==> src/rtl/uart_rx_byte_if.sv <==
// Receiver-side signal bundle for uart_rx_byte: serial line in, byte/strobes out.
// The slave modport is the receiver; the master modport is the line driver / byte consumer.
interface uart_rx_byte_if;
    logic       uart_rx;
    logic [7:0] uart_data;
    logic       uart_data_valid;
    logic       framing_error;
    logic       parity_error;

    modport slave (
        input  uart_rx,
        output uart_data,
        output uart_data_valid,
        output framing_error,
        output parity_error
    );

    modport master (
        output uart_rx,
        input  uart_data,
        input  uart_data_valid,
        input  framing_error,
        input  parity_error
    );
endinterface

==> src/rtl/uart_rx_byte.sv <==
// Oversampling 8N1 UART receiver with one-cycle byte strobe and error strobes.
// Define UART_RX_PARITY_EN to receive 8E1 frames with a live parity_error strobe.
module uart_rx_byte #(
    parameter int CLK_FREQ  = 50_000_000,
    parameter int BAUD_RATE = 115200
) (
    input  logic           clk,
    input  logic           reset,
    uart_rx_byte_if.slave  bus,
    output logic [2:0]     o_dbg_state
);
    localparam int CLKS_PER_BIT = (CLK_FREQ + BAUD_RATE / 2) / BAUD_RATE;
    localparam int HALF_BIT     = CLKS_PER_BIT / 2;
    localparam int CNT_W        = $clog2(CLKS_PER_BIT);
    localparam logic [CNT_W-1:0] CNT_BIT_END  = CNT_W'(CLKS_PER_BIT - 1);
    localparam logic [CNT_W-1:0] CNT_HALF_END = CNT_W'(HALF_BIT - 1);

    if (CLKS_PER_BIT < 4) begin : g_cfg_check
        $error("uart_rx_byte: CLKS_PER_BIT must be at least 4");
    end

    typedef enum logic [2:0] {
        S_IDLE      = 3'd0,
        S_START     = 3'd1,
        S_DATA      = 3'd2,
`ifdef UART_RX_PARITY_EN
        S_PARITY    = 3'd3,
`endif
        S_STOP      = 3'd4,
        S_WAIT_HIGH = 3'd5
    } state_t;

    state_t           r_state;
    state_t           w_next_state;
    logic             r_rx_meta;
    logic             r_rx_s;
    logic             r_rx_prev;
    logic [CNT_W-1:0] r_cnt;
    logic [2:0]       r_bit_idx;
    logic [7:0]       r_shift;
    logic [7:0]       r_data;
    logic             r_valid;
    logic             r_ferr;
    logic             w_fall;
    logic             w_bit_end;
    logic             w_half_end;
    logic             w_cnt_clr;
    logic             w_valid_nxt;
    logic             w_ferr_nxt;
`ifdef UART_RX_PARITY_EN
    logic             r_par_err;
    logic             r_perr;
    logic             w_perr_nxt;
`endif

    assign w_fall     = r_rx_prev & ~r_rx_s;
    assign w_bit_end  = (r_cnt == CNT_BIT_END);
    assign w_half_end = (r_cnt == CNT_HALF_END);

    // Synchronizer and edge-detect copy reset high so a released reset never looks like a start.
    always_ff @(posedge clk or posedge reset) begin
        if (reset) begin
            r_rx_meta <= 1'b1;
            r_rx_s    <= 1'b1;
            r_rx_prev <= 1'b1;
        end else begin
            r_rx_meta <= bus.uart_rx;
            r_rx_s    <= r_rx_meta;
            r_rx_prev <= r_rx_s;
        end
    end

    always_ff @(posedge clk or posedge reset) begin
        if (reset) r_state <= S_IDLE;
        else       r_state <= w_next_state;
    end

    always_comb begin
        w_next_state = r_state;
        w_valid_nxt  = 1'b0;
        w_ferr_nxt   = 1'b0;
`ifdef UART_RX_PARITY_EN
        w_perr_nxt   = 1'b0;
`endif
        case (r_state)
            S_IDLE:  if (w_fall) w_next_state = S_START;
            S_START: if (w_half_end) w_next_state = r_rx_s ? S_IDLE : S_DATA;
            S_DATA: begin
                if (w_bit_end && (r_bit_idx == 3'd7)) begin
`ifdef UART_RX_PARITY_EN
                    w_next_state = S_PARITY;
`else
                    w_next_state = S_STOP;
`endif
                end
            end
`ifdef UART_RX_PARITY_EN
            S_PARITY: if (w_bit_end) w_next_state = S_STOP;
`endif
            S_STOP: begin
                if (w_bit_end) begin
                    if (r_rx_s) begin
`ifdef UART_RX_PARITY_EN
                        if (r_par_err) w_perr_nxt = 1'b1;
                        else
`endif
                        w_valid_nxt  = 1'b1;
                        w_next_state = S_IDLE;
                    end else begin
                        w_ferr_nxt   = 1'b1;
                        w_next_state = S_WAIT_HIGH;
                    end
                end
            end
            S_WAIT_HIGH: if (r_rx_s) w_next_state = S_IDLE;
            default:     w_next_state = S_IDLE;
        endcase
        w_cnt_clr = (w_next_state != r_state) || (r_state == S_IDLE) ||
                    (r_state == S_WAIT_HIGH) || ((r_state == S_DATA) && w_bit_end);
    end

    always_ff @(posedge clk or posedge reset) begin
        if (reset) begin
            r_cnt     <= '0;
            r_bit_idx <= 3'd0;
            r_shift   <= 8'h00;
            r_data    <= 8'h00;
            r_valid   <= 1'b0;
            r_ferr    <= 1'b0;
        end else begin
            r_cnt <= w_cnt_clr ? '0 : r_cnt + 1'b1;
            if (r_state == S_IDLE) begin
                r_bit_idx <= 3'd0;
            end else if ((r_state == S_DATA) && w_bit_end) begin
                r_shift   <= {r_rx_s, r_shift[7:1]};
                r_bit_idx <= r_bit_idx + 3'd1;
            end
            if (w_valid_nxt) r_data <= r_shift;
            r_valid <= w_valid_nxt;
            r_ferr  <= w_ferr_nxt;
        end
    end

`ifdef UART_RX_PARITY_EN
    // Even parity: data bits XOR parity bit must be zero.
    always_ff @(posedge clk or posedge reset) begin
        if (reset) begin
            r_par_err <= 1'b0;
            r_perr    <= 1'b0;
        end else begin
            if (r_state == S_IDLE)
                r_par_err <= 1'b0;
            else if ((r_state == S_PARITY) && w_bit_end)
                r_par_err <= ^{r_shift, r_rx_s};
            r_perr <= w_perr_nxt;
        end
    end
    assign bus.parity_error = r_perr;
`else
    assign bus.parity_error = 1'b0;
`endif

    assign bus.uart_data       = r_data;
    assign bus.uart_data_valid = r_valid;
    assign bus.framing_error   = r_ferr;
    assign o_dbg_state         = r_state;
endmodule

==> src/flat_wrapper.sv <==
// flat-port wrapper written by rule: the top's interface ports become plain ports
module uart_rx_byte_flat 
#(
    parameter int CLK_FREQ  = 50_000_000,
    parameter int BAUD_RATE = 115200
)
  (clk, reset, o_dbg_state, bus_uart_rx, bus_uart_data, bus_uart_data_valid, bus_framing_error, bus_parity_error);
  uart_rx_byte_if bus_i ();
  input  logic clk;
  input  logic reset;
  output logic [2:0] o_dbg_state;
  input wire logic [$bits(bus_i.uart_rx)-1:0] bus_uart_rx;
  output wire logic [$bits(bus_i.uart_data)-1:0] bus_uart_data;
  output wire logic [$bits(bus_i.uart_data_valid)-1:0] bus_uart_data_valid;
  output wire logic [$bits(bus_i.framing_error)-1:0] bus_framing_error;
  output wire logic [$bits(bus_i.parity_error)-1:0] bus_parity_error;
  assign bus_i.uart_rx = bus_uart_rx;
  assign bus_uart_data = bus_i.uart_data;
  assign bus_uart_data_valid = bus_i.uart_data_valid;
  assign bus_framing_error = bus_i.framing_error;
  assign bus_parity_error = bus_i.parity_error;
  uart_rx_byte #(.CLK_FREQ(CLK_FREQ), .BAUD_RATE(BAUD_RATE)) u_core (.clk(clk), .reset(reset), .bus(bus_i), .o_dbg_state(o_dbg_state));
endmodule
==> config.mk <==
export PLATFORM = ihp-sg13g2
export DESIGN_NAME = uart_rx_byte_flat
export DESIGN_NICKNAME = d
export VERILOG_FILES = /design/src/rtl/uart_rx_byte_if.sv /design/src/rtl/uart_rx_byte.sv /design/src/flat_wrapper.sv
export SDC_FILE = /design/constraint.sdc
export NUM_CORES = 1
export LEC_CHECK = 0
export ABC_AREA = 0
export BUFFER_PORTS_ARGS = -buffer_cell sg13g2_buf_2
export CAP_MARGIN = 20
export CORE_MARGIN = 20
export CORE_UTILIZATION = 52
export CTS_CLUSTER_SIZE = 8
export DETAILED_ROUTE_END_ITERATION = 8
export PLACE_DENSITY = 0.77
export SETUP_SLACK_MARGIN = 0.2
export SLEW_MARGIN = 15
export SYNTH_ARGS = -nofsm -noshare
export SYNTH_HDL_FRONTEND = slang
export SYNTH_SLANG_ARGS = --single-unit
==> constraint.sdc <==
create_clock -name clk -period 1.5 [get_ports clk]
set_clock_uncertainty 0.1 [all_clocks]
set_input_delay 0.225 -clock clk [delete_from_list [all_inputs] [get_ports clk]]
set_output_delay 0.225 -clock clk [all_outputs]
set_load 0.01 [all_outputs]
==> results by stage <==
Detailed routing:
- In the routed design, unresolved DRC markers number 0.
- For this block, the via count after detailed routing is between 1000 and 1500.
- After detailed routing, the average wire length per cell comes to between 20 and 30 um.
- For this block, the initial DRC count from the detailed router was 60.
- The vias per cell is between 6 and 7.
- The first detailed-routing pass ran for 4 iterations.
- The overall routed net length is just under 5 mm.
- Once detail routing completed, the nets flagged for antenna violations numbered 0.

Die:
- The starting density of the core is 0.5498.
- In this run the core area contains 19 standard-cell rows.
- The total core area is between 5000 and 6000 um^2.
- During I/O placement, the number of pins put on the boundary was 17.
- The tap cell instance count is 0.
- The overall die area is between 10000 and 15000 um^2.
- The die outline height is between 100 and 150 um.
- The die is 115.6 um wide.

Run:
- The reported max-cap violation count is 0.

Logic synthesis:
- The number of unique standard cell types used by synthesis is 30.
- The share of the Yosys chip area taken by registers is 0.5927.
- The post-synthesis area per instance is 20.38 um^2.
- In the post-synthesis netlist, the biggest area contributors are dfrbpq_1 59%, mux2_1 9.1%, nor3_1 3.4%.
- By instance count, the leading cell after synthesis is dfrbpq_1.
- By count the netlist is led by 36 x dfrbpq_1, 15 x mux2_1, 12 x nor2_1.
- Synthesis handed over a netlist of approximately 150 instances.
- The number of synthesized register bits is 36.
- For this run, the number of Yosys warnings is 1.
- The share of Yosys cell area claimed by the top area cell type is 0.5927.
- The synthesized design spends more area on one cell type than any other, namely dfrbpq_1.
- The summed instance area of the synthesized netlist is 2976 um^2.
- The most used flip-flop cell after synthesis is dfrbpq_1.
- The post-synth net total is about 150.

Outcome:
- The flow ran to the end, and the final reports show no timing, DRC or antenna violations.

Clock tree:
- TritonCTS built the clock tree.
- Buffers inserted during clock tree synthesis total 9.
- CTS placed an instance of buf_4 at the clock tree root.
- The number of sinks handled by clock tree synthesis is 36.
- In this run the deepest clock path goes through 2 buffers.
- The depth of the CTS H-tree is 3.
- The clock latency of the later-clocked register in the worst-skew pair is 0.22 ns.
- The clock-pin slew on the worst setup and hold paths is approximately 0.040 ns.

Cells and area:
- The count of cells in the finished layout, fillers not included, comes to roughly 200.
- The utilization of the core after routing is 0.6483.
- In the final layout, the share of cells above drive strength 1 is 0.2308.
- The number of antenna diodes is 0.
- Relative to the synthesized area, the layout overhead comes to 17.93%.
- After the last flow step, the layout net total stands at 193.

Setup path:
- The startpoint identified for the worst register-to-register timing path is u_core.r_cnt[7].
- In this run the critical register-to-register path is captured at u_core.r_cnt[6].
- The worst setup path is launched from a register.
- The setup slack of the worst register-to-register path is approximately 0.18 ns.
- The element type at the critical path end is a register.
- The data required time of the critical path is ~1.5 ns.
- The length in cells of the worst reg-to-reg path is 6.
- The largest driver fanout on the critical path is 8.
- Data on the critical path arrives at its endpoint at 1.32 ns.
- The kind of critical path is register to register.

Min path:
- The hold path startpoint is u_core.r_rx_meta.
- The worst hold path was traced through 0 stages.
- In this run the worst hold path is classified as register to register.
- For hold timing, the worst endpoint is u_core.r_rx_s.

Placement:
- The quantity of I/O buffers inserted on ports is 15.
- The final estimated routing congestion in global placement is roughly 0.5.
- Once detailed placement completed, the half-perimeter wirelength came to roughly 3.6 mm.
- Counting tap cells, the placed design contains a total of 171 instances.

Pwr:
- In this run the power density over the cells is slightly above 600 nW/um^2.
- VDD sags by at most 3591 uV.
- The static leakage power is between 0.1 and 0.15 uW.

STA:
- For the pin with the worst max-slew slack, the measured transition is 0.2165 ns.
- The routed design could run at a clock period as short as roughly 1.3 ns.
- The final hold violation count was 0.
- Setup violations remaining at the end of the flow were counted as 0.
- Setup repair after global routing could not meet its margin everywhere.
- Static timing analysis puts the maximum clock frequency at 759.6 MHz.
- The accumulated negative setup slack is 0 ns.
- The number of max-fanout violations in the final report is 0.
- The number of pins exceeding their max-slew limit in the final report is 0.
- Measured against its own limit, the worst slew margin works out to 0.9137.
- The period utilization is 0.8776.

Global routing:
- The number of global-route vias before repair is approximately 1200.
- The number of antenna violations at the first check in global routing is 0.
- The overall routing resource usage is 0.05412.
- The total overflow left after global routing is 0.
- Entering global routing, the biggest net connects 9 pins.
- The wire length of the first global-routing pass is ~7.9 mm.
## state kept, by name, indices dropped and copies added, names as in the netlist
signal                      cells
u_core.bus.framing_error        1
u_core.bus.uart_data            8
u_core.bus.uart_data_valid      1
u_core.o_dbg_state              3
u_core.r_bit_idx                3
u_core.r_cnt                    9
u_core.r_rx_meta                1
u_core.r_rx_prev                1
u_core.r_rx_s                   1
u_core.r_shift                  8
## metrics by stage
stage / worst slack, ns / area (um^2) / power, uW / hold WS (ns)
floorplan: 0.1119 / 2979 / 1624 / 0.08358
global placement: 0.1312 / 3193 / 1664 / 0.08510
detailed placement: 0.08332 / 3193 / 1680 / 0.08921
CTS: 0.1714 / 3424 / 2156 / 0.1008
global route: 0.1161 / 3509 / 2249 / 0.1089
finish: 0.1835 / 3509 / 2156 / 0.09930
## metal layers
| layer | share of wire | wire (um) | up-vias | global-route usage |
|---|---|---|---|---|
| Metal5 | 0 | 0 | - | 0 |
| Metal4 | 0.026 | 128 | 0 | 0 |
| Metal3 | 0.40 | 1986 | 30 | 0.07712 |
| Metal1 | - | - | 632 | - |
| Metal2 | 0.57 | 2832 | 545 | 0.1489 |
## power breakdown
part           internal [uW]  switching [uW]  total (uW)
Clock                    250             215         465
Sequential              1420            82.7        1500
Combinational           95.4            95.1         191
Total                   1760             393        2160
## how the worst max path moves through the flow
stage | end | from | slack (ns)
after CTS | u_core.r_shift[5] | u_core.r_cnt[7] | 0.17
after detailed placement | u_core.r_cnt[6] | u_core.r_cnt[7] | 0.08
after floorplan | u_core.bus.uart_data[0] | u_core.r_cnt[7] | 0.11
final | u_core.r_cnt[6] | u_core.r_cnt[7] | 0.18
after global placement | u_core.r_cnt[1] | u_core.r_cnt[7] | 0.13
after global routing | u_core.r_cnt[6] | u_core.r_cnt[7] | 0.12
## worst max-delay path, cell delays in order (launching register included)
cell	delay, ns
dfrbpq_2	0.20
nor2b_2	0.12
and4_2	0.21
nand2_2	0.09
a221oi_1	0.23
buf_4	0.18
nor3_1	0.06
## logic make-up (layout without fill, tap and decap cells)
kind of cell	Yosys count	in the layout	share of synthesized area
AOI/OAI and AO/OA	11	11	0.03596
xor gates and xnor gates	11	11	0.05366
buffers and inverters	11	60	0.02927
DFF	36	36	0.5927
muxes	15	15	0.09146
other	1	1	0.002439
and+or+nand+nor	61	61	0.1945
## cell usage in the layout (no fill, tap or decap), types with 3 or more instances in the layout
cell      count
dfrbpq_1     33
buf_1        19
buf_2        18
mux2_1       15
nor2_1       11
buf_4        10
inv_1         9
nor3_1        8
xnor2_1       6
nand3_1       6
a21oi_1       6
nand4_1       5
nand2_1       5
xor2_1        5
nor4_1        4
and2_1        3
nand2_2       3
nor3_2        3
o21ai_1       3
buf_8         3
dfrbpq_2      3
## repair_timing
action                                  in CTS  in global routing
endpoints found under the setup margin      21                 26
pin swaps                                    2                  6
gates resized for setup                      3                  9
setup buffers                                1                  6
hold buffers                                 1                  0
endpoints found under the hold margin        1                  0
## cell type report
| cell class | instances | area (um^2) |
|---|---|---|
| fill | 263 | 1903 |
| sequential | 36 | 1769 |
| multi-input combinational | 98 | 1150 |
| timing repair buffer | 39 | 381.0 |
| clock buffer | 12 | 152.4 |
| inverter | 5 | 27.22 |
| clock inverter | 4 | 21.77 |
| tie | 1 | 7.258 |
No activity file was read; power rests on OpenSTA's default activity.
